This run uses the IHP SG13G2 PDK with a modified .lib file. The gates' delay, capacitance and power values were changed, so the results differ from those of the original IHP SG13G2. The other PDK files (.lef, .gds, wire RC) are unchanged.

[config.mk]
export PLATFORM = ihp-sg13g2
export DESIGN_NAME = rom_serial_responder
export DESIGN_NICKNAME = d
export VERILOG_FILES = /design/src/rtl/rom_serial_responder.sv
export SDC_FILE = /design/constraint.sdc
export NUM_CORES = 1
export LEC_CHECK = 0
export ABC_AREA = 1
export BUFFER_PORTS_ARGS = -buffer_cell sg13g2_buf_2
export CAP_MARGIN = 0
export CELL_PAD_IN_SITES_DETAIL_PLACEMENT = 0
export CELL_PAD_IN_SITES_GLOBAL_PLACEMENT = 1
export CORE_UTILIZATION = 46
export CTS_BUF_LIST = sg13g2_buf_4 sg13g2_buf_8 sg13g2_buf_16
export DETAILED_ROUTE_END_ITERATION = 8
export LIB_FILES = /design/modified/sg13g2_stdcell_typ_1p20V_25C.lib
export PLACE_DENSITY = 0.86
export SLEW_MARGIN = 25
export SYNTH_ARGS = -nofsm -noshare
export SYNTH_HDL_FRONTEND = slang
export SYNTH_SLANG_ARGS = --single-unit
[constraint.sdc]
create_clock -name cph2 -period 1.2 [get_ports cph2]
set_input_delay 0.12 -clock cph2 [delete_from_list [all_inputs] [get_ports cph2]]
set_output_delay 0.12 -clock cph2 [all_outputs]
set_load 0.03 [all_outputs]
[src/rtl/rom_serial_responder.sv]
// Serial 256x10 instruction ROM bank: locks to the 56-bit word frame, answers fetches on is_o.
// The optional delayed (armed) bank select is built when ROM_DELAYED_SELECT_EN is defined.
module rom_serial_responder #(
  parameter logic [2:0]               ROM_ID    = 3'd0,
  parameter int unsigned              ADR_W     = 8,
  parameter logic [10*(2**ADR_W)-1:0] ROM_IMAGE = '0
) (
  input  logic cph2,
  input  logic nrst,
  input  logic sync,
  input  logic ia,
  input  logic is_i,
  output logic is_o,
  output logic is_oe,
  output logic locked,
  output logic active
);

  localparam int unsigned Words = 2 ** ADR_W;

  localparam logic [5:0] CntFirst    = 6'd0;
  localparam logic [5:0] CntAdrFirst = 6'd19;
  localparam logic [5:0] CntAdrLast  = 6'd26;
  localparam logic [5:0] CntAdrLatch = 6'd27;
  localparam logic [5:0] CntRomRead  = 6'd28;
  localparam logic [5:0] CntLoad     = 6'd44;
  localparam logic [5:0] CntWinFirst = 6'd45;
  localparam logic [5:0] CntWinLast  = 6'd54;
  localparam logic [5:0] CntLast     = 6'd55;

  localparam logic [6:0] OpSelect    = 7'b0010000;
`ifdef ROM_DELAYED_SELECT_EN
  localparam logic [6:0] OpDelSelect = 7'b0110100;
`endif

  logic [9:0] rom_mem [Words];

  for (genvar g = 0; g < Words; g++) begin : g_rom
    assign rom_mem[g] = ROM_IMAGE[10*g +: 10];
  end

  logic [5:0]       cnt_q, cnt_d;
  logic             sync_q;
  logic             locked_q, locked_d;
  logic [ADR_W-1:0] adr_sr_q, adr_sr_d;
  logic [ADR_W-1:0] adr_q, adr_d;
  logic [9:0]       inst_q, inst_d;
  logic [9:0]       inst_sr_q, inst_sr_d;
  logic [9:0]       mon_sr_q, mon_sr_d;
  logic             drive_q, drive_d;
  logic             mon_ok_q, mon_ok_d;
  logic             sel_pend_q, sel_pend_d;
  logic             active_q, active_d;
`ifdef ROM_DELAYED_SELECT_EN
  logic             del_arm_q, del_arm_d;
  logic [2:0]       del_id_q, del_id_d;
`endif

  logic in_win;
  logic sync_rise;
  logic lock_ok;

  assign in_win    = (cnt_q >= CntWinFirst) && (cnt_q <= CntWinLast);
  assign sync_rise = sync && !sync_q;
  // Frame is trusted this cycle only if sync agrees with the counter's idea of the window.
  assign lock_ok   = locked_q && (sync == in_win);

  always_ff @(posedge cph2 or negedge nrst) begin
    if (!nrst) begin
      cnt_q      <= '0;
      // A pulse already high at reset release must not count as a rising edge.
      sync_q     <= 1'b1;
      locked_q   <= 1'b0;
      adr_sr_q   <= '0;
      adr_q      <= '0;
      inst_q     <= '0;
      inst_sr_q  <= '0;
      mon_sr_q   <= '0;
      drive_q    <= 1'b0;
      mon_ok_q   <= 1'b0;
      sel_pend_q <= (ROM_ID == 3'd0);
      active_q   <= (ROM_ID == 3'd0);
`ifdef ROM_DELAYED_SELECT_EN
      del_arm_q  <= 1'b0;
      del_id_q   <= '0;
`endif
    end else begin
      cnt_q      <= cnt_d;
      sync_q     <= sync;
      locked_q   <= locked_d;
      adr_sr_q   <= adr_sr_d;
      adr_q      <= adr_d;
      inst_q     <= inst_d;
      inst_sr_q  <= inst_sr_d;
      mon_sr_q   <= mon_sr_d;
      drive_q    <= drive_d;
      mon_ok_q   <= mon_ok_d;
      sel_pend_q <= sel_pend_d;
      active_q   <= active_d;
`ifdef ROM_DELAYED_SELECT_EN
      del_arm_q  <= del_arm_d;
      del_id_q   <= del_id_d;
`endif
    end
  end

  always_comb begin
    cnt_d      = cnt_q;
    locked_d   = locked_q;
    adr_sr_d   = adr_sr_q;
    adr_d      = adr_q;
    inst_d     = inst_q;
    inst_sr_d  = inst_sr_q;
    mon_sr_d   = mon_sr_q;
    drive_d    = drive_q;
    mon_ok_d   = mon_ok_q;
    sel_pend_d = sel_pend_q;
    active_d   = active_q;
`ifdef ROM_DELAYED_SELECT_EN
    del_arm_d  = del_arm_q;
    del_id_d   = del_id_q;
`endif

    if (sync_rise) begin
      cnt_d    = CntWinFirst + 6'd1;
      locked_d = 1'b1;
    end else begin
      cnt_d    = (cnt_q == CntLast) ? CntFirst : cnt_q + 6'd1;
      locked_d = lock_ok;
    end

    if (!lock_ok) begin
      // A partly driven or partly monitored window is abandoned outright.
      drive_d  = 1'b0;
      mon_ok_d = 1'b0;
    end else begin
      case (cnt_q) inside
        [CntAdrFirst:CntAdrLast]: adr_sr_d = {ia, adr_sr_q[ADR_W-1:1]};
        CntAdrLatch:              adr_d    = adr_sr_q;
        CntRomRead:               inst_d   = rom_mem[adr_q];
        CntLoad: begin
          drive_d  = active_q;
          mon_ok_d = 1'b1;
          if (active_q) inst_sr_d = inst_q;
        end
        [CntWinFirst:CntWinLast]: begin
          inst_sr_d = {1'b0, inst_sr_q[9:1]};
          mon_sr_d  = {is_i, mon_sr_q[9:1]};
        end
        CntLast: begin
          drive_d  = 1'b0;
          mon_ok_d = 1'b0;
          if (mon_ok_q) begin
            if (mon_sr_q[6:0] == OpSelect) begin
              sel_pend_d = (mon_sr_q[9:7] == ROM_ID);
`ifdef ROM_DELAYED_SELECT_EN
              del_arm_d  = 1'b0;
            end else if (mon_sr_q[6:0] == OpDelSelect) begin
              del_id_d   = mon_sr_q[9:7];
              del_arm_d  = 1'b1;
            end else if (del_arm_q && mon_sr_q[0]) begin
              sel_pend_d = (del_id_q == ROM_ID);
              del_arm_d  = 1'b0;
`endif
            end
          end
        end
        CntFirst: active_d = sel_pend_q;
        default: ;
      endcase
    end
  end

  assign is_oe  = drive_q & in_win & lock_ok;
  assign is_o   = is_oe & inst_sr_q[0];
  assign locked = locked_q;
  assign active = active_q;

endmodule
[ihp-sg13g2_excerpts/config.mk]
# Excerpt of ihp-sg13g2/config.mk
# The design's config.mk overrides what is set with ?=.
export DONT_USE_CELLS += \
sg13g2_lgcp_1 \
sg13g2_sighold \
sg13g2_slgcp_1 \
sg13g2_dfrbp_2
export IO_PLACER_V ?= Metal2
export IO_PLACER_H ?= Metal3
export CORE_MARGIN ?= 17.5
export PLACE_DENSITY ?= 0.65
export MIN_ROUTING_LAYER    ?= Metal2
export MAX_ROUTING_LAYER    ?= Metal5
[ihp-sg13g2_excerpts/tech.lef]
# Excerpt of ihp-sg13g2/lef/sg13g2_tech.lef
LAYER Metal2
  TYPE ROUTING ;
  DIRECTION VERTICAL ;
  PITCH 0.48 ;
  WIDTH 0.20 ;
END Metal2
LAYER Metal3
  TYPE ROUTING ;
  DIRECTION HORIZONTAL ;
  PITCH 0.42 ;
  WIDTH 0.20 ;
END Metal3
LAYER Metal4
  TYPE ROUTING ;
  DIRECTION VERTICAL ;
  PITCH 0.48 ;
  WIDTH 0.20 ;
END Metal4
LAYER Metal5
  TYPE ROUTING ;
  DIRECTION HORIZONTAL ;
  PITCH 0.42 ;
  WIDTH 0.20 ;
END Metal5
# Excerpt of ihp-sg13g2/lef/sg13g2_stdcell.lef
SITE CoreSite
  CLASS CORE ;
  SIZE 0.48 BY 3.78 ;
END CoreSite
[ihp-sg13g2_excerpts/setRC.tcl]
# Excerpt of ihp-sg13g2/setRC.tcl
# kohm/um and pF/um, for estimates until the routed wires are extracted.
set_layer_rc -layer Metal2 -resistance 2.53519E-03 -capacitance 1.69121E-04
set_layer_rc -layer Metal3 -resistance 1.54329E-03 -capacitance 1.82832E-04
set_layer_rc -layer Metal4 -resistance 6.31424E-04 -capacitance 1.66454E-04
set_layer_rc -layer Metal5 -resistance 6.84051E-04 -capacitance 8.57431E-05
set_wire_rc -signal -resistance 2.07259E-03 -capacitance 1.73072E-04
set_wire_rc -clock -resistance 2.48603E-03 -capacitance 1.44812E-04
[ihp-sg13g2_excerpts/modified/cells.lib]
/* modified .lib: these are not the original PDK's values */
/* Excerpt of the modified library that the flow read. Cells: for some kinds of gate, the type with
   the most total area after synthesis (run 1). It also covers part of the worst setup path after
   layout (run 1). Delay tables are given for some arcs of that path, cut to the rows and columns
   near its slews and loads. Further tables are examples, with their first few index points only.
   Other cells, attributes and tables are omitted. */
/* /design/modified/sg13g2_stdcell_typ_1p20V_25C.lib (modified) */
library (sg13g2_stdcell_typ_1p20V_25C) {
  delay_model : table_lookup;
  capacitive_load_unit (1,pf);
  leakage_power_unit : "1pW";
  time_unit : "1ns";
  voltage_unit : "1V";
  input_threshold_pct_fall : 50;
  input_threshold_pct_rise : 50;
  nom_voltage : 1.2;
  output_threshold_pct_fall : 50;
  output_threshold_pct_rise : 50;
  slew_lower_threshold_pct_fall : 20;
  slew_lower_threshold_pct_rise : 20;
  slew_upper_threshold_pct_fall : 80;
  slew_upper_threshold_pct_rise : 80;
  power_lut_template (POWER_7x7ds1) {
    variable_1 : input_transition_time;
    variable_2 : total_output_net_capacitance;
  }
  lu_table_template (TIMING_DELAY_7x7ds1) {
    variable_1 : input_net_transition;
    variable_2 : total_output_net_capacitance;
  }
  power_lut_template (passive_POWER_7x1ds1) {
    variable_1 : input_transition_time;
  }
  cell (sg13g2_a21oi_1) {
    area : 9.072;
    cell_leakage_power : 68.6862;
    pin (Y) {
      direction : "output";
      function : "!((A1*A2)+B1)";
      max_capacitance : 0.3;
      timing () {
        related_pin : "A1";
        timing_sense : negative_unate;
        timing_type : combinational;
        cell_rise (TIMING_DELAY_7x7ds1) {
          index_1 ("0.0186, 0.0966");
          index_2 ("0.001, 0.0234");
          values ( \
            "0.0445647, 0.169768", \
            "0.0690154, 0.200604" \
          );
        }
      }
    }
    pin (A1) {
      direction : "input";
      capacitance : 0.00274267;
      rise_capacitance : 0.00271719;
      fall_capacitance : 0.00276815;
    }
    pin (A2) {
      direction : "input";
      capacitance : 0.00277504;
      rise_capacitance : 0.0028172;
      fall_capacitance : 0.00273288;
    }
    pin (B1) {
      direction : "input";
      capacitance : 0.00261924;
      rise_capacitance : 0.00268341;
      fall_capacitance : 0.00255509;
    }
  }
  cell (sg13g2_and2_1) {
    area : 9.072;
    cell_leakage_power : 144.491;
    pin (X) {
      direction : "output";
      function : "(A*B)";
      max_capacitance : 0.3;
      timing () {
        related_pin : "A";
        timing_sense : positive_unate;
        timing_type : combinational;
        cell_rise (TIMING_DELAY_7x7ds1) {
          index_1 ("0.0186, 0.0966, 0.174");
          index_2 ("0.001, 0.0234, 0.039");
          values ( \
            "0.051712, 0.105364, 0.139452", \
            "0.07682, 0.131231, 0.16526", \
            "0.0932966, 0.148352, 0.182557" \
          );
        }
      }
    }
    pin (A) {
      direction : "input";
      capacitance : 0.0022883;
      rise_capacitance : 0.00228993;
      fall_capacitance : 0.00228667;
    }
    pin (B) {
      direction : "input";
      capacitance : 0.00228251;
      rise_capacitance : 0.00233055;
      fall_capacitance : 0.00223447;
    }
  }
  cell (sg13g2_buf_4) {
    area : 14.5152;
    cell_leakage_power : 323.86;
    pin (X) {
      direction : "output";
      function : "A";
      max_capacitance : 1.2;
    }
    pin (A) {
      direction : "input";
      capacitance : 0.00351704;
      rise_capacitance : 0.00366624;
      fall_capacitance : 0.00336785;
    }
  }
  cell (sg13g2_buf_8) {
    area : 23.5872;
    pin (X) {
      direction : "output";
      function : "A";
      max_capacitance : 2.4;
      timing () {
        related_pin : "A";
        timing_sense : positive_unate;
        timing_type : combinational;
        cell_rise (TIMING_DELAY_7x7ds1) {
          index_1 ("0.0186, 0.0966");
          index_2 ("0.001, 0.1872, 0.312");
          values ( \
            "0.075425, 0.17376, 0.23298", \
            "0.126466, 0.226388, 0.285408" \
          );
        }
      }
    }
    pin (A) {
      direction : "input";
      capacitance : 0.00813749;
      rise_capacitance : 0.00827341;
      fall_capacitance : 0.00800158;
    }
  }
  cell (sg13g2_dfrbpq_1) {
    area : 48.9888;
    cell_leakage_power : 592.199;
    pin (Q) {
      direction : "output";
      function : "IQ";
      max_capacitance : 0.3;
    }
    pin (CLK) {
      direction : "input";
      capacitance : 0.0026312;
      rise_capacitance : 0.00282088;
      fall_capacitance : 0.00240989;
      internal_power () {
        rise_power (passive_POWER_7x1ds1) {
          index_1 ("0.0186, 0.0966, 0.174");
          values ( \
            "0.0102735, 0.00991427, 0.00993882" \
          );
        }
      }
    }
    pin (D) {
      direction : "input";
      capacitance : 0.00134864;
      rise_capacitance : 0.00133905;
      fall_capacitance : 0.00135823;
    }
    pin (RESET_B) {
      direction : "input";
      capacitance : 0.00483233;
      rise_capacitance : 0.00484176;
      fall_capacitance : 0.00482446;
    }
    ff (IQ,IQN) {
      clear : "RESET_B'";
      clocked_on : "CLK";
      next_state : "D";
    }
  }
  cell (sg13g2_dfrbpq_2) {
    area : 50.8032;
    pin (Q) {
      direction : "output";
      function : "IQ";
      max_capacitance : 0.6;
      timing () {
        related_pin : "CLK";
        timing_sense : non_unate;
        timing_type : rising_edge;
        cell_rise (TIMING_DELAY_7x7ds1) {
          index_1 ("0.0186, 0.0966");
          index_2 ("0.001, 0.0468");
          values ( \
            "0.169154, 0.241637", \
            "0.207078, 0.279553" \
          );
        }
      }
    }
    pin (CLK) {
      direction : "input";
      capacitance : 0.00264011;
      rise_capacitance : 0.00283012;
      fall_capacitance : 0.00241842;
    }
    pin (D) {
      direction : "input";
      capacitance : 0.00135212;
      rise_capacitance : 0.00134266;
      fall_capacitance : 0.00136158;
    }
    pin (RESET_B) {
      direction : "input";
      capacitance : 0.00487418;
      rise_capacitance : 0.00488403;
      fall_capacitance : 0.00486599;
    }
    ff (IQ,IQN) {
      clear : "RESET_B'";
      clocked_on : "CLK";
      next_state : "D";
    }
  }
  cell (sg13g2_inv_1) {
    area : 5.4432;
    cell_leakage_power : 54.8128;
    pin (Y) {
      direction : "output";
      function : "!(A)";
      max_capacitance : 0.3;
    }
    pin (A) {
      direction : "input";
      capacitance : 0.00355564;
      rise_capacitance : 0.00361981;
      fall_capacitance : 0.00349148;
    }
  }
  cell (sg13g2_inv_2) {
    area : 7.2576;
    pin (Y) {
      direction : "output";
      function : "!(A)";
      max_capacitance : 0.6;
      timing () {
        related_pin : "A";
        timing_sense : negative_unate;
        timing_type : combinational;
        cell_fall (TIMING_DELAY_7x7ds1) {
          index_1 ("0.0186, 0.0966, 0.174");
          index_2 ("0.001, 0.0468, 0.078");
          values ( \
            "0.0193791, 0.0802669, 0.118895", \
            "0.0383243, 0.131319, 0.173645", \
            "0.0481177, 0.169333, 0.219085" \
          );
        }
      }
    }
    pin (A) {
      direction : "input";
      capacitance : 0.00703685;
      rise_capacitance : 0.00716274;
      fall_capacitance : 0.00691095;
    }
  }
  cell (sg13g2_nand2_1) {
    area : 7.2576;
    cell_leakage_power : 64.9965;
    pin (Y) {
      direction : "output";
      function : "!(A*B)";
      max_capacitance : 0.3;
      internal_power () {
        related_pin : "B";
        rise_power (POWER_7x7ds1) {
          index_1 ("0.0186, 0.0966");
          index_2 ("0.001, 0.0234, 0.039");
          values ( \
            "0.00138107, 0.00148553, 0.00146805", \
            "0.00127306, 0.00138915, 0.00139283" \
          );
        }
      }
    }
    pin (A) {
      direction : "input";
      capacitance : 0.00300137;
      rise_capacitance : 0.00304475;
      fall_capacitance : 0.00295799;
    }
    pin (B) {
      direction : "input";
      capacitance : 0.00309724;
      rise_capacitance : 0.00321987;
      fall_capacitance : 0.00297461;
    }
  }
  cell (sg13g2_nand2_2) {
    area : 10.8864;
    pin (Y) {
      direction : "output";
      function : "!(A*B)";
      max_capacitance : 0.6;
      timing () {
        related_pin : "A";
        timing_sense : negative_unate;
        timing_type : combinational;
        cell_rise (TIMING_DELAY_7x7ds1) {
          index_1 ("0.0186, 0.0966, 0.174");
          index_2 ("0.001, 0.0468");
          values ( \
            "0.0204448, 0.0866931", \
            "0.0389719, 0.129352", \
            "0.0479238, 0.162963" \
          );
        }
      }
    }
    pin (A) {
      direction : "input";
      capacitance : 0.00581528;
      rise_capacitance : 0.00591159;
      fall_capacitance : 0.00571899;
    }
    pin (B) {
      direction : "input";
      capacitance : 0.00594166;
      rise_capacitance : 0.0061904;
      fall_capacitance : 0.00569291;
    }
  }
  cell (sg13g2_nor2_1) {
    area : 7.2576;
    cell_leakage_power : 86.2404;
    pin (Y) {
      direction : "output";
      function : "!(A+B)";
      max_capacitance : 0.3;
    }
    pin (A) {
      direction : "input";
      capacitance : 0.0035576;
      rise_capacitance : 0.00352425;
      fall_capacitance : 0.00359094;
    }
    pin (B) {
      direction : "input";
      capacitance : 0.0034153;
      rise_capacitance : 0.00350154;
      fall_capacitance : 0.00332905;
    }
  }
  cell (sg13g2_nor2b_2) {
    area : 12.7008;
    pin (Y) {
      direction : "output";
      function : "!(A+!B_N)";
      max_capacitance : 0.6;
      timing () {
        related_pin : "A";
        timing_sense : negative_unate;
        timing_type : combinational;
        cell_rise (TIMING_DELAY_7x7ds1) {
          index_1 ("0.0186, 0.0966");
          index_2 ("0.001, 0.0468");
          values ( \
            "0.035023, 0.190287", \
            "0.058488, 0.230557" \
          );
        }
      }
    }
    pin (A) {
      direction : "input";
      capacitance : 0.00663583;
      rise_capacitance : 0.00681874;
      fall_capacitance : 0.00645294;
    }
    pin (B_N) {
      direction : "input";
      capacitance : 0.00313615;
      rise_capacitance : 0.00318827;
      fall_capacitance : 0.00308403;
    }
  }
  cell (sg13g2_o21ai_1) {
    area : 9.072;
    cell_leakage_power : 125.374;
    pin (Y) {
      direction : "output";
      function : "!((A1+A2)*B1)";
      max_capacitance : 0.3;
      timing () {
        related_pin : "A1";
        timing_sense : negative_unate;
        timing_type : combinational;
        cell_rise (TIMING_DELAY_7x7ds1) {
          index_1 ("0.0186, 0.0966");
          index_2 ("0.001, 0.0234");
          values ( \
            "0.0521364, 0.174429", \
            "0.0743717, 0.199705" \
          );
        }
      }
      internal_power () {
        related_pin : "B1";
        rise_power (POWER_7x7ds1) {
          index_1 ("0.0186, 0.0966, 0.174");
          index_2 ("0.001, 0.0234, 0.039");
          values ( \
            "0.001519, 0.00197964, 0.0019728", \
            "0.00138144, 0.00176794, 0.00180289", \
            "0.00151444, 0.00163819, 0.00176049" \
          );
        }
      }
    }
    pin (A1) {
      direction : "input";
      capacitance : 0.00401214;
      rise_capacitance : 0.00412237;
      fall_capacitance : 0.00390191;
    }
    pin (A2) {
      direction : "input";
      capacitance : 0.00397531;
      rise_capacitance : 0.00419777;
      fall_capacitance : 0.00375286;
    }
    pin (B1) {
      direction : "input";
      capacitance : 0.00381946;
      rise_capacitance : 0.00392655;
      fall_capacitance : 0.00371237;
    }
  }
  cell (sg13g2_tielo) {
    area : 7.2576;
    cell_leakage_power : 34.7088;
    pin (L_LO) {
      direction : "output";
      function : "0";
    }
  }
  cell (sg13g2_xnor2_1) {
    area : 14.5152;
    cell_leakage_power : 163.604;
    pin (Y) {
      direction : "output";
      function : "!(A^B)";
      max_capacitance : 0.3;
      timing () {
        related_pin : "A";
        timing_sense : non_unate;
        timing_type : combinational;
        cell_rise (TIMING_DELAY_7x7ds1) {
          index_1 ("0.0186, 0.0966");
          index_2 ("0.001, 0.0234");
          values ( \
            "0.0402531, 0.137947", \
            "0.060634, 0.161751" \
          );
        }
      }
    }
    pin (A) {
      direction : "input";
      capacitance : 0.00550935;
      rise_capacitance : 0.00554188;
      fall_capacitance : 0.00547683;
    }
    pin (B) {
      direction : "input";
      capacitance : 0.00498654;
      rise_capacitance : 0.00500742;
      fall_capacitance : 0.00496567;
    }
  }
}
# results with the modified .lib
# --- Word level (Yosys, flattened, before mapping) ---
# Memories as Yosys holds them, arrays and structs flattened. A register that Yosys moved wholly into a read port is not among the register bits.
# Index checks and enable logic that the tools add are counted.
totals:
  reg_bits: 48
  latchBits: 0
  ram_bits: 0
  mem_bits_ro: 2560
  inputBits: 5
  wordCells: 74
  mem_count: 1
op_classes:
  add_sub_neg: 1
  multipliers: 0
  div: 0
  magnitude_cmp: 4
  n_eq_ne: 12
  n_shift: 0
  mux: 18
  bitwise: 10
  reduce_logical: 17
mem_list:
  columns: ["name", "depth", "word_bits", "rd", "rd_clocked_by_memory_dff", "write_ports", "line", "text"]
  rows:
  - ["(name not given)", 256, 10, 1, 1, 0, "140", "CntRomRead: inst_d = rom_mem[adr_q];"]
ops:
  columns: ["op", "count"]
  rows:
  - ["$mux 10", 3]
  - ["$mux 1", 13]
  - ["$eq 6x5->1 const B", 2]
  - ["$eq 6x6->1 const B", 2]
  - ["$mux 6", 2]
  - ["$reduce_and 6->1", 2]
  - ["$not 8->9", 1]
  - ["$reduce_and 9->1", 1]
  - ["$ne 2x2->1 const B", 4]
  - ["$reduce_and 8->1", 1]
  - ["$eq 7x5->1 const B", 1]
  - ["$add 6x1->6 const B", 1]
  - ["$ge 6x5->1 const B", 1]
  - ["$ge 6x6->1 const B", 1]
  - ["$le 6x5->1 const B", 1]
  - ["$le 6x6->1 const B", 1]
  - ["$logic_not 6->1", 1]
  - ["$not 1->1", 6]
  - ["$reduce_and 5->1", 1]
  - ["$logic_and 1x1->1", 4]
  - ["$reduce_and 4->1", 1]
  - ["$and 1x1->1", 3]
  - ["$logic_not 3->1", 1]
  - ["$ne 3x1->1 const B", 1]
  - ["6 further kinds", 7]

# --- Logic depth before layout (Yosys ltp) ---
# Gate-level depths: netlist (run 1).
depth:
  depth_word: 8
  ltp_mapped: 8

# --- Worst setup path before layout (run 1) ---
# OpenSTA, ideal clock, no wires.
synth_timing:
  path_type: "reg-to-output"
  start: "register locked_q (netlist: locked)"
  end: "output port is_oe"
  t_arrival_ns: 0.911
  required_ns: 1.080
  path_slack_ns: 0.169
  stages_incl_launch_ff: 5
  cell_sequence: "dfrbpq_1 -> buf_2 -> nand3_1 -> buf_4 -> nor2b_2"
synth_via:
  elab_chain_cells: 2
synth_rtl:
  columns: ["item", "line", "text"]
  rows:
  - ["from (decl)", "44", "logic locked_q, locked_d;"]
  - ["from (signal assigned)", "90", "locked_q <= locked_d;"]
  - ["$logic_and 1x1->1", "66", "assign lock_ok = locked_q && (sync == in_win);"]
  - ["$and 1x1->1", "174", "assign is_oe = drive_q & in_win & lock_ok;"]
  - ["to (decl)", "14", "output logic is_oe,"]
# Every way passes these cells.

# --- Worst setup path after layout (run 1) ---
layout_timing:
  start: "register cnt_q[5]"
  end: "output port is_oe"
layout_via:
  elab_chain_cells: 5
  word_cells_on_any_way: 7
  classes_between: "2 x order compare; 1 x eq/ne; 2 x bitwise; 2 x reduce/logical"
layout_rtl:
  columns: ["item", "line", "text"]
  rows:
  - ["from (decl)", "42", "logic [5:0] cnt_q, cnt_d;"]
  - ["from (signal assigned)", "88", "cnt_q <= cnt_d;"]
  - ["$ge 6x6->1 or $le 6x6->1 (tied branches)", "63", "assign in_win = (cnt_q >= CntWinFirst) && (cnt_q <= CntWinLast);"]
  - ["$logic_and 1x1->1 *", "63", null]
  - ["$eq 1x1->1", "66", null]
  - ["$logic_and 1x1->1", "66", null]
  - ["$and 1x1->1 *", "174", null]
# Every way passes the cells marked *; elsewhere a longest branch is shown, timed or not.

# --- Cells and area after synthesis (run 1), for the excerpt's cell types ---
synth_cell_usage:
  columns: ["lib_cell", "count", "total_area_um2"]
  rows:
  - ["dfrbpq_1", 22, 1077.8]
  - ["nand2_1", 17, 123.4]
  - ["o21ai_1", 13, 117.9]
  - ["inv_1", 12, 65.3]
  - ["nor2_1", 8, 58.1]
  - ["a21oi_1", 6, 54.4]
  - ["and2_1", 4, 36.3]
  - ["buf_4", 2, 29.0]
  - ["inv_2", 3, 21.8]
  - ["nand2_2", 2, 21.8]
  - ["xnor2_1", 1, 14.5]
  - ["nor2b_2", 1, 12.7]
  - ["tielo", 1, 7.3]
  - ["other types (10)", 25, 250.4]
  - ["total", 117, 1890.6]

# --- Cell delays on the worst setup path of the routed design (run 1) ---
# Loads are pin plus wire capacitance. Wire resistance can move a delay away from a plain table lookup.
layout_launch:
  path_type: "reg-to-output"
  launch_clock_arrival_ns: 0.2614
layout_arcs:
  columns: ["lib_cell", "arc", "edge_in_out", "wire_delay_in_ns", "input_slew_ns", "load_cap_pF", "cell_delay_ns", "out_arrival_ns"]
  rows:
  - ["dfrbpq_2", "CLK -> Q", "rise -> rise", 0.0000, 0.0564, 0.0165, 0.2120, 0.4733]
  - ["inv_2", "A -> Y", "rise -> fall", 0.0003, 0.0468, 0.0118, 0.0433, 0.5168]
  - ["nor2_2", "B -> Y", "fall -> rise", 0.0001, 0.0313, 0.0069, 0.0604, 0.5774]
  - ["nand3_1", "A -> Y", "rise -> fall", 0.0000, 0.0536, 0.0062, 0.0883, 0.6657]
  - ["nand2_2", "A -> Y", "fall -> rise", 0.0000, 0.0776, 0.0093, 0.0498, 0.7155]
  - ["nand3_1", "A -> Y", "rise -> fall", 0.0001, 0.0437, 0.0122, 0.1220, 0.8376]
  - ["buf_8", "A -> X", "fall -> fall", 0.0001, 0.1231, 0.0150, 0.1535, 0.9912]
  - ["nor2b_2", "A -> Y", "fall -> rise", 0.0003, 0.0339, 0.0091, 0.0676, 1.0591]
  - ["buf_8", "A -> X", "rise -> rise", 0.0001, 0.0635, 0.0319, 0.1212, 1.1804]
layout_path_end:
  t_arrival_ns: 1.1808
  required_ns: 1.0800
  path_slack_ns: -0.1008

# results with the modified .lib
==> run summary, run 1 <==
The tools report the number of buffers inserted during clock tree synthesis as 5. Gate count of the mapped netlist: 117. TritonCTS built the clock tree. The worst setup path is captured at an output port.

The global-route wire length before repair was 4708 um; the count of input and output buffers was 6. The logs give 3861 um2 for the total core area and 0.4549 for the routability congestion estimate from global placement. The run gives 4 as the count of TritonRoute iterations in the first routing pass. The logs give -0.1008 ns for the final-layout setup total negative slack and 22 for the clock sink total. For the synthesis warning total, the log shows 1. The detailed router placed 813 vias in this run. Share of final-layout standard cells stronger than drive strength 1: 0.2324. Static timing analysis puts the maximum clock frequency at 0.7688 GHz.

Of all nets on the critical path, the largest fanout is 3. The logs give 0.26 ns for the source-to-sink clock delay at the later pin of the worst-skew pair and 0.8888 for the headroom to the max-slew limit. The max-capacitance violation count is 0.

The clock passes through at most 2 buffers. For the placement-stage cell area, the log shows 1958 um2. For the sequential-to-total area share from yosys stat, the log shows 0.5701. Measured along the x axis, the die boundary spans 99.11 um. The minimum clock period works out to 1.301 ns.

The top-area cell type share of the netlist area came out at 0.5701. Remaining routing DRC violations: 0. Kind of path behind the tightest hold check: in2reg. The number of DRC markers after the initial detailed-route iteration is 88. The worst-case IR drop observed on VDD is 14320 uV.

The cell type with the largest total area after synthesis is sg13g2_dfrbpq_1. Max-fanout violation count: 0. After floorplanning, the core was divided into 16 placement rows. After synthesis, the netlist uses 23 different library cells. The die covers 9823 um2. After detailed routing, the average wire length per cell comes to 19.70 um. The post-route worst setup slack was -0.1008 ns.

The number of tap cells added at floorplan came out at 0. For this run the aggregate overflow at the end of global routing stands at 0. The diode insertion count for antenna repair was 0; the synthesized netlist net count was 122. The tools report the starting density of the core as 0.4897.

The synthesis-to-finish area growth came out at 15.36%. The tree is rooted in a sg13g2_buf_4. Yosys attributes the largest share of cell area to sg13g2_dfrbpq_1, sg13g2_nand2_1, sg13g2_o21ai_1. The core utilization of the finished layout was 0.5649.

From bottom edge to top edge, the die measures 99.11 um. Setup repair after global routing could not meet its margin everywhere. Setup slack after placement: 0.07064 ns.

The checks that failed: setup timing. For the worst setup path, the data required time is 1.08 ns. For this block, the routed nets add up to 2797 um of wire. For the clock skew after layout, the log shows 0.002077 ns.

The tools report the via count of the first global-routing pass as 842. The run finished, with violations left. The start-to-end type of the worst setup path was reg2out. The number of antenna violations at the first check in global routing came out at 0.

Counting flops and latches in the post-synthesis netlist gives 22. The worst setup path is launched from a register. The final worst hold slack is 0.03654 ns, and the number of failing hold endpoints at the final stage is 0. The analysis attributes to cell leakage a power of 80.15 nW. In the routed layout, each cell is associated on average with a via count of 5.725. The count of endpoints failing setup in the final report is 1, and the power per cell area is 990.7 nW/um2.

The count of cells in the finished layout, fillers not included, comes to 142. The clock-pin slew on the worst setup and hold paths was 0.06 ns; the area of the mapped netlist was 1891 um2. The final non-filler cell area is 2181 um2. The HPWL after detailed placement was 1935 um; the post-layout net count was 147.

The logs give 0 for the max-slew violation count and 9 for the pin count of the biggest net entering global routing. The design draws 2.161 mW. CTS built an H-tree with a depth of 2. The transition time of the tightest slew-check pin was 0.2789 ns.

The post-synthesis area per instance works out to 16.16 um2. The aggregate global-route resource usage is 0.04578. The detail route stage leaves a number of antenna-violating nets equal to 0.

The tools report the arrival time of data at the critical path endpoint as 1.18 ns. Final worst-path cycle share: 1.084. 9 I/O pins were placed.

The number of placed instances, taps included, is 126.
==> cells in the mapped netlist <==
master / n
sg13g2_inv_2: 3
sg13g2_and2_1: 4
sg13g2_inv_1: 12
sg13g2_nor2_2: 3
sg13g2_nor3_1: 1
sg13g2_nand3_1: 10
sg13g2_tielo: 1
sg13g2_nand2_1: 17
sg13g2_nand2_2: 2
sg13g2_a21oi_1: 6
sg13g2_nor2b_2: 1
sg13g2_nor4_1: 1
sg13g2_buf_4: 2
sg13g2_xnor2_1: 1
sg13g2_o21ai_1: 13
sg13g2_buf_2: 1
sg13g2_nand4_1: 5
sg13g2_buf_1: 1
sg13g2_dfrbpq_1: 22
sg13g2_a21oi_2: 1
sg13g2_nand2b_1: 1
sg13g2_and3_1: 1
sg13g2_nor2_1: 8
==> per-layer routing <==
layer | wire, um | share of wire | GRT usage | vias to the layer above
Metal1 | - | - | - | 451
Metal2 | 1430 | 0.51 | 0.1098 | 347
Metal3 | 1275 | 0.46 | 0.07704 | 15
Metal4 | 91 | 0.033 | 0 | 0
Metal5 | 0 | 0 | 0 | -
==> state kept, by name, summed over array words and instances (netlist names) <==
| name | cells |
|---|---|
| active | 1 |
| cnt_q | 6 |
| drive_q | 1 |
| locked | 1 |
| mon_ok_q | 1 |
| mon_sr_q | 10 |
| sel_pend_q | 1 |
| sync_q | 1 |
==> cells in the final DEF (no fill, tap or decap), types with 2 or more instances in the layout <==
| cell | Yosys | layout |
|---|---|---|
| sg13g2_nand4_1 | 5 | 5 |
| sg13g2_and2_1 | 4 | 4 |
| sg13g2_nor2_2 | 3 | 4 |
| sg13g2_buf_8 | 0 | 4 |
| sg13g2_buf_2 | 1 | 6 |
| sg13g2_nand3_1 | 10 | 10 |
| sg13g2_dfrbpq_2 | 0 | 6 |
| sg13g2_dfrbpq_1 | 22 | 16 |
| sg13g2_inv_2 | 3 | 4 |
| sg13g2_a21oi_1 | 6 | 6 |
| sg13g2_nand2_1 | 17 | 17 |
| sg13g2_nand2_2 | 2 | 2 |
| sg13g2_inv_1 | 12 | 13 |
| sg13g2_nor2_1 | 8 | 7 |
| sg13g2_buf_4 | 2 | 5 |
| sg13g2_o21ai_1 | 13 | 13 |
| sg13g2_buf_1 | 1 | 12 |
==> layout make-up <==
cell class              instances  area (um2)
clock buffers                   5       72.58
clock inverters                 2       10.89
fillers                       227        1680
inverters                      15       88.91
multi-input cells              75       676.8
flip-flops and latches         22        1089
tie cells                       1       7.258
repair buffers                 22       235.9
==> logic make-up after synthesis <==
logic type,synth area share
simple gates,0.2495
flops,0.5701
compound gates,0.09885
buf+inv,0.07006
xor+xnor,0.007678
other cells,0.003839
==> report_power, final <==
group	internal (mW)	total [mW]	switching [mW]
Clock	0.123	0.275	0.152
Sequential	1.22	1.33	0.102
Combinational	0.208	0.560	0.352
Total	1.55	2.16	0.606
==> critical path, stage by stage (launching register included) <==
cell             delay [ns]
sg13g2_dfrbpq_2        0.21
sg13g2_inv_2           0.04
sg13g2_nor2_2          0.06
sg13g2_nand3_1         0.09
sg13g2_nand2_2         0.05
sg13g2_nand3_1         0.12
sg13g2_buf_8           0.15
sg13g2_nor2b_2         0.07
sg13g2_buf_8           0.12
==> path summary, 6_finish.rpt <==
path                       startpoint     endpoint  slack (ns)  cells past startpoint
max in group asynchronous        nrst     cnt_q[4]        0.76                      2
min in group asynchronous        nrst  mon_sr_q[8]        0.08                      1
setup reg to reg             cnt_q[0]   sel_pend_q        0.04                      6
hold / removal                   sync       sync_q        0.04                      2
setup / recovery             cnt_q[5]        is_oe       -0.10                      8
hold reg to reg                sync_q     cnt_q[0]        0.28                      1
==> timing repair <==
action                     in CTS  in global routing
pin swaps                       2                  4
gates resized for setup        11                  6
hold endpoints to repair        0                  0
hold buffers                    0                  0
setup endpoints to repair       1                 13
setup buffers                   9                  3
No activity file was read; power rests on OpenSTA's default activity.
==> inputs of run 2 (changes only) <==
CORE_MARGIN = 22   (was unset)
CTS_CLUSTER_SIZE = 6   (was unset)
MAX_ROUTING_LAYER = Metal4   (was unset)
# results with the modified .lib
==> run 2 against run 1 <==
The run still ends with setup timing unresolved. First-iteration DRC count decreased by 66%. Register-to-register slack got worse by 0.02 ns. Sequential cell count unchanged. Die area increased by 19%. Global-route usage increased by 0.45 points. Sequential share of layout area increased by 0.76 points. Largest power group unchanged. Routed wire length decreased by 2.4%. Via count decreased by 1.5%. Worst setup slack improved by 0.10 ns. Largest cell class unchanged. Total power decreased by 1.1%. Highest routed layer unchanged. Critical path type unchanged. Count of clock-buffer cells in the layout unchanged.
==> run summary, run 2 (synthesis gave the netlist of run 1 again) <==
The flow ran to the end, but the final reports show violations. The checks that failed: setup timing. Startpoint of the most critical register-to-register path: cnt_q[5].

The root buffer cell chosen for the clock tree is sg13g2_buf_4. The source-to-sink clock delay at the later pin of the worst-skew pair was 0.26 ns; the I/O pin count was 9. The cell family contributing the most delay on the critical path is simple AND/OR/NAND/NOR gates. The tools report the count of endpoints failing setup in the final report as 1. The start-to-end type of the worst setup path is reg2out. Flip-flop count of the largest register after layout: 10. In the layout the commonest cells are sg13g2_nand2_1, sg13g2_dfrbpq_1, sg13g2_inv_1, sg13g2_o21ai_1, sg13g2_buf_1. The max-slew violation count was 0. More flip-flops sit in one register than any other, and that register is mon_sr_q. The post-layout net count was 147. The pin count of the biggest net entering global routing is 9. Wire segments on Metal4 add up to 51 um in the final route. Input and output buffers added on the ports amount to 6. The flow inserted 0 tap cells. The routed length on Metal3 was 1255 um; the share of final-layout standard cells stronger than drive strength 1 was 0.2254. Summed over all cells, the static leakage comes to 80.16 nW.

The number of buffers and inverters on the critical path is 2. The aggregate global-route resource usage came out at 0.05027. The most common cell type on the critical path was sg13g2_nand3_1. The clock passes through at most 2 buffers. The max-capacitance violation count is 0, and the headroom to the max-slew limit is 0.8957.

The run gives 0 as the remaining routing DRC violations. The final layout contains routed wiring with a total length of 2731 um. Setup repair after global routing could not meet its margin everywhere.

Counting every sink on the clock net gives 22. The number of antenna diodes in the final layout is 0. STA classifies the critical path startpoint as a register. Traced cell by cell, the critical path runs through inv_2, nor2_2, nand3_1, nand2_2, nand3_1, nor2b_2, buf_8. The power per cell area was 996.7 nW/um2.

The worst setup path is captured at an output port. The starting density of the core is 0.4897, and the antenna violation net count after detailed routing is 0. At the end of routability-driven placement, the weighted congestion stood at 0.5806. The detailed router put a total of 1424 um of wire on Metal2. The clock-pin slew on the worst setup and hold paths came out at 0.06 ns.

For this run, the top clock speed supported by timing is 0.8333 GHz. The final worst-path cycle share is 1.000, and the global-route wire length before repair is 4658 um. The die covers 11690 um2.

The logs give 0 for the count of hold-fix buffers inserted at cts and 30 for the number of DRC markers after the initial detailed-route iteration. The logs give 3861 um2 for the total core area and 2 for the count of H-tree levels built during CTS. The remaining global-route overflow is 0, and the placement-stage cell area is 1985 um2. Dividing the detail-routed via count by the number of cells gives 5.641.

At the pin with the least slew margin, the transition time is 0.2615 ns. From synthesis to final layout, the design area changed by 13.44%. Worst vdd rail ir drop: 4688 uV.

The tightest min-delay check is of the in2reg type. The via count of the first global-routing pass is 819. In this run the worst setup path begins at cnt_q[5].

The routed wirelength normalized by instance count came out at 19.23 um. The worst hold path begins at sync. The HPWL after detailed placement is 2010 um. The layout has 224 filler cells. Of all nets on the critical path, the largest fanout is 3. TritonCTS built the clock tree. The post-route worst setup slack is -0.00006273 ns. After floorplanning, the core was divided into 16 placement rows. The number of failing hold endpoints at the final stage was 0; the final-layout setup total negative slack was -0.00006273 ns.

The die is 108.1 um tall. The number of buffers inserted during clock tree synthesis is 5. The max-fanout violation count was 0; the total number of vias was 801. The finished cells cover 2145 um2. The slowest stage of the critical path belongs to the cell sg13g2_dfrbpq_2.

The largest single stage delay on the critical path is 0.21 ns. The count of TritonRoute iterations in the first routing pass was 4. The tools report the required arrival time at the worst endpoint as 1.08 ns. For the arrival time of data at the critical path endpoint, the log shows 1.08 ns.

In the final layout, the registers with the most flip-flops are mon_sr_q: 10 flops, cnt_q: 6 flops. The number of antenna violations at the first check in global routing is 0, and the minimum clock period is 1.200 ns. The die is 108.1 um wide. Clock skew after layout: 0.005209 ns.
-- run 2: changes by cell type in the layout (fill, tap and decap cells not counted) --
cell / delta
sg13g2_nor2_1: +1
sg13g2_inv_1: +1
sg13g2_nor3_1: -1
sg13g2_nor2_2: -1
sg13g2_inv_2: -1
sg13g2_dfrbpq_1: +1
sg13g2_buf_4: +1
sg13g2_buf_2: +3
sg13g2_nor3_2: +1
sg13g2_buf_1: -1
sg13g2_buf_8: -3
sg13g2_dfrbpq_2: -1
-- run 2: cell type report --
| cell class | count | area (um2) | area share |
|---|---|---|---|
| clock buffer | 5 | 72.58 | 0.03384 |
| clock inverter | 2 | 10.89 | 0.005076 |
| inverter | 15 | 87.09 | 0.04061 |
| multi-input combinational | 75 | 680.4 | 0.3173 |
| sequential | 22 | 1087 | 0.5068 |
| tie | 1 | 7.258 | 0.003384 |
| timing repair buffer | 22 | 199.6 | 0.09306 |
-- run 2: metrics by stage --
step | std cells | power, mW | util | worst slack (ns) | hold slack [ns]
after CTS | 139 | 2.132 | 0.5479 | -0.02633 | 0.03724
after detailed placement | 129 | 1.833 | 0.5141 | -0.007884 | 0.2640
final | 142 | 2.137 | 0.5555 | -0.00006273 | 0.04510
after global routing | 142 | 2.267 | 0.5555 | -0.1117 | 0.02253
after floorplan | 117 | 1.693 | - | 0.1693 | 0.1732
after global placement | 129 | 1.806 | 0.5141 | 0.01236 | 0.2585
-- run 2: power breakdown --
| part | total [mW] | switching [mW] | internal, mW |
|---|---|---|---|
| Sequential | 1.32 | 0.100 | 1.22 |
| Combinational | 0.537 | 0.350 | 0.187 |
| Clock | 0.280 | 0.157 | 0.123 |
-- run 2: repair_timing --
action	CTS	global route
setup buffers	3	3
pin swaps	2	4
resized for setup	8	1
endpoints found under the setup margin	6	13
-- run 2: worst paths after layout --
check                              end  slack (ns)  depth (start not counted)
max in group asynchronous      drive_q        0.78                          2
setup reg to reg           mon_sr_q[9]        0.02                          9
setup / recovery                 is_oe    -0.00006                          7
hold reg to reg               cnt_q[0]        0.27                          1
hold / removal                  sync_q        0.05                          2
min in group asynchronous  mon_sr_q[5]        0.14                          1
-- run 2: worst reg2reg max path, stage delays in order (launching register included) --
cell and delay, ns:
sg13g2_dfrbpq_2 0.21, sg13g2_inv_2 0.04, sg13g2_nor2_2 0.06, sg13g2_nand3_1 0.09, sg13g2_nand2_2 0.05, sg13g2_nand3_1 0.13, sg13g2_buf_1 0.19, sg13g2_buf_4 0.17
sg13g2_nor2_1 0.09, sg13g2_a21oi_2 0.04
-- run 2: routing by layer --
metal | global-route usage | share of wire | up-vias
Metal1 | - | - | 446
Metal2 | 0.09361 | 0.52 | 349
Metal3 | 0.05544 | 0.46 | 6
Metal4 | 0 | 0.019 | 0
Metal5 | - | 0 | -
==> inputs of run 3 (changes only) <==
==> constraint.sdc (replaced) <==
create_clock -name cph2 -period 1.2 [get_ports cph2]
set_input_delay 0.24 -clock cph2 [delete_from_list [all_inputs] [get_ports cph2]]
set_output_delay 0.24 -clock cph2 [all_outputs]
set_load 0.03 [all_outputs]
# results with the modified .lib
==> run 3 against run 2 <==
Total power is 1.1% higher. Count of clock-buffer cells in the layout stayed put. The run still ends with setup timing unresolved. Sequential power hardly changed. Worst hold slack better by 0.14 ns. Maximum frequency is 13% lower. Die area stayed put. First-iteration DRC count is 33% higher. Critical path type unchanged. Largest power group unchanged.
==> run summary, run 3 (synthesis gave the netlist of run 1 again) <==
In this run the register-to-register setup slack is 0.02 ns. The run gives 10570 uV as the worst vdd rail ir drop. The tools report the final non-filler cell area as 2170 um2. The tools report the length of routed Metal4 wiring as 34 um.

Startpoint of the most critical register-to-register path: cnt_q[1]. Critical path endpoint category: an output port. The most common library cell in the layout ignoring fill and taps was sg13g2_dfrbpq_1.

The floorplan step defined a die boundary enclosing 11690 um2. The flow ran to the end, but the final reports show violations. Top routing layer in use: Metal4. For the routed length on Metal3, the log shows 1294 um.

TritonCTS built the clock tree. The logs give 0.002346 ns for the clock skew after layout and 4896 um for the global-route wire length before repair. In the final layout, the registers with the most flip-flops are mon_sr_q: 10 flops, cnt_q: 6 flops. The worst-case hold path end point was mon_sr_q[9]. For this run, the top clock speed supported by timing is 0.7224 GHz. The via density per instance was 5.664; the routability congestion estimate from global placement was 0.5803. The count of input and output buffers is 6, and the HPWL after detailed placement is 2166 um. Counting stages on the worst path, the most repeated cell is sg13g2_nand3_1. The starting density of the core came out at 0.4897. The floorplan has 16 rows.

The tools report the clock tree buffer depth as 2. The number of clock buffers added by TritonCTS is 5. In this run the static leakage power is 80.48 nW. For the remaining global-route overflow, the log shows 0. The clock-pin slew on the worst setup and hold paths came out at 0.06 ns. The number of failing hold endpoints at the final stage is 0, and the arrival time of data at the critical path endpoint is 1.14 ns. CTS built an H-tree with a depth of 2. The share of final-layout standard cells stronger than drive strength 1 is 0.2308, and the wire length reported by the detailed router is 2805 um. The core utilization of the finished layout is 0.5620, and the max-fanout violation count is 0. The number of cells traversed by the worst hold path is 3, and the via count of the first global-routing pass is 909. The max-slew violation count was 0. Final worst-path cycle share: 1.153. The register with the most flip-flops in the layout has 10 of them.

The run gives -0.1842 ns as the post-route worst setup slack. Sum of routed wire segments on Metal2: 1476 um. Slowest cell on the critical path: sg13g2_dfrbpq_2.

The count of TritonRoute iterations in the first routing pass is 4, and the transition time of the tightest slew-check pin is 0.2809 ns. Dividing the detail-routed wire length by the instance count gives 19.62 um. In this run the remaining antenna-violating nets after routing total 0. In this run the most critical hold path is launched from is_i. Of all nets on the critical path, the largest fanout is 5.

The run gives 2032 um2 as the placement-stage cell area. The worst path in the final design needs a cycle of 1.384 ns, including I/O delays and setup. Clock tree synthesis found a total of 22 sinks.

After detailed routing, the number of remaining DRC violations is 0. The library cells used most frequently in the layout, excluding fill and tap cells, are sg13g2_dfrbpq_1, sg13g2_nand2_1, sg13g2_inv_1, sg13g2_o21ai_1, sg13g2_buf_1. In this run the clock root is driven by a sg13g2_buf_4. The repair_antennas step left the layout with diodes totalling 0. The tightest min-delay check is of the in2reg type.

Pin placement for this block handled 9 I/O pins. Setup repair after global routing could not meet its margin everywhere. Summed over all failing endpoints, the final setup total negative slack is -0.1842 ns.

During tapcell insertion the tool placed 0 well taps. In this run, the number of DRC markers left after iteration 0 of detailed routing was 40. Traced cell by cell, the critical path runs through inv_4, nor2_2, nand3_1, nand2_2, nand3_1, buf_4, nor2b_2, buf_8. Headroom to the max-slew limit: 0.8880. The number of antenna violations at the first check in global routing was 0. The tools report the number of fill cells in the layout as 217. The run gives 1 as the count of endpoints failing setup in the final report.

After the last flow step, the layout net total stands at 148. The synthesis-to-finish area growth came out at 14.78%. The startpoint type of the worst setup path is a register. The count of cells along the worst register-to-register path was 10. The required arrival time at the worst endpoint was 0.96 ns; the width of the chip was 108.1 um. For this block, the via count after detailed routing is 810.

The die is 108.1 um tall. The total core area is 3861 um2, and the pin count of the biggest net entering global routing is 9. Start-to-end type of the worst setup path: reg2out. Clock latency on the worst-skew pair, taken at its later pin, is 0.27 ns. The aggregate global-route resource usage is 0.05244, and the power per cell area is 996.1 nW/um2. The stage delay of the slowest cell on the critical path was 0.22 ns. Counting flops per register, the top entry is mon_sr_q.

The final reports fail on setup timing. For the max-capacitance violation count, the log shows 0. The endpoint of the worst-slack reg-to-reg timing path is mon_sr_q[4].
run 3: cell count changes in the layout (fill, tap and decap cells not counted):
cell	before	now
sg13g2_inv_4	0	1
sg13g2_and2_2	0	1
sg13g2_and2_1	4	3
sg13g2_nand2_1	17	16
sg13g2_buf_2	9	6
sg13g2_inv_2	3	2
sg13g2_buf_4	6	8
sg13g2_buf_1	11	13
sg13g2_nand2_2	2	3
run 3: worst max path at each step:
stage               startpoint     endpoint  slack [ns]  depth (start not counted)
finish                cnt_q[5]        is_oe       -0.18                          8
global route          cnt_q[5]        is_oe       -0.30                          8
CTS                   cnt_q[5]        is_oe       -0.20                          8
detailed placement    cnt_q[1]  mon_sr_q[4]        0.03                         10
global placement      cnt_q[0]  mon_sr_q[6]        0.04                          9
floorplan               locked        is_oe        0.05                          4
run 3: power by group:
group	internal (mW)	total, mW	switching [mW]
registers	1.22	1.33	0.108
clock network	0.123	0.278	0.156
logic	0.198	0.554	0.356
total	1.54	2.16	0.619
run 3: repair_timing:
item                       CTS  global route
cloned                       0             0
hold buffers                 0             0
resized for setup            5             6
pin swaps                    0             3
setup endpoints to repair    1             9
setup buffers                0             2
run 3: cell type report:
| type | count | area [um2] | area share |
|---|---|---|---|
| Clock inverter | 2 | 10.89 | 0.005017 |
| Clock buffer | 5 | 72.58 | 0.03344 |
| Inverter | 15 | 90.72 | 0.04181 |
| Tie cell | 1 | 7.258 | 0.003344 |
| Sequential cell | 22 | 1087 | 0.5008 |
| Timing Repair Buffer | 23 | 215.9 | 0.09950 |
| Multi-Input combinational cell | 75 | 685.8 | 0.3161 |
run 3: per-layer routing:
| metal | track usage | up-vias |
|---|---|---|
| Metal1 | - | 448 |
| Metal5 | - | - |
| Metal4 | 0 | 0 |
| Metal3 | 0.06203 | 12 |
| Metal2 | 0.09200 | 350 |
run 3: worst max-delay path: cells and delay by family (launching register included):
family / cells / cell delay (ns)
AND/OR/NAND/NOR: 5 / 0.35
buffers and inverters: 3 / 0.29
flip-flops: 1 / 0.22
run 3: stage by stage:
step	hold WS (ns)	instances	total power, mW	worst slack [ns]
3_5_place_dp	0.2766	134	1.864	0.02559
4_1_cts	0.1773	141	2.146	-0.1972
5_1_grt	0.1618	143	2.299	-0.2957
3_3_place_gp	0.2584	134	1.832	0.04070
2_1_floorplan	0.2534	117	1.693	0.04930
6_report	0.1803	143	2.161	-0.1842
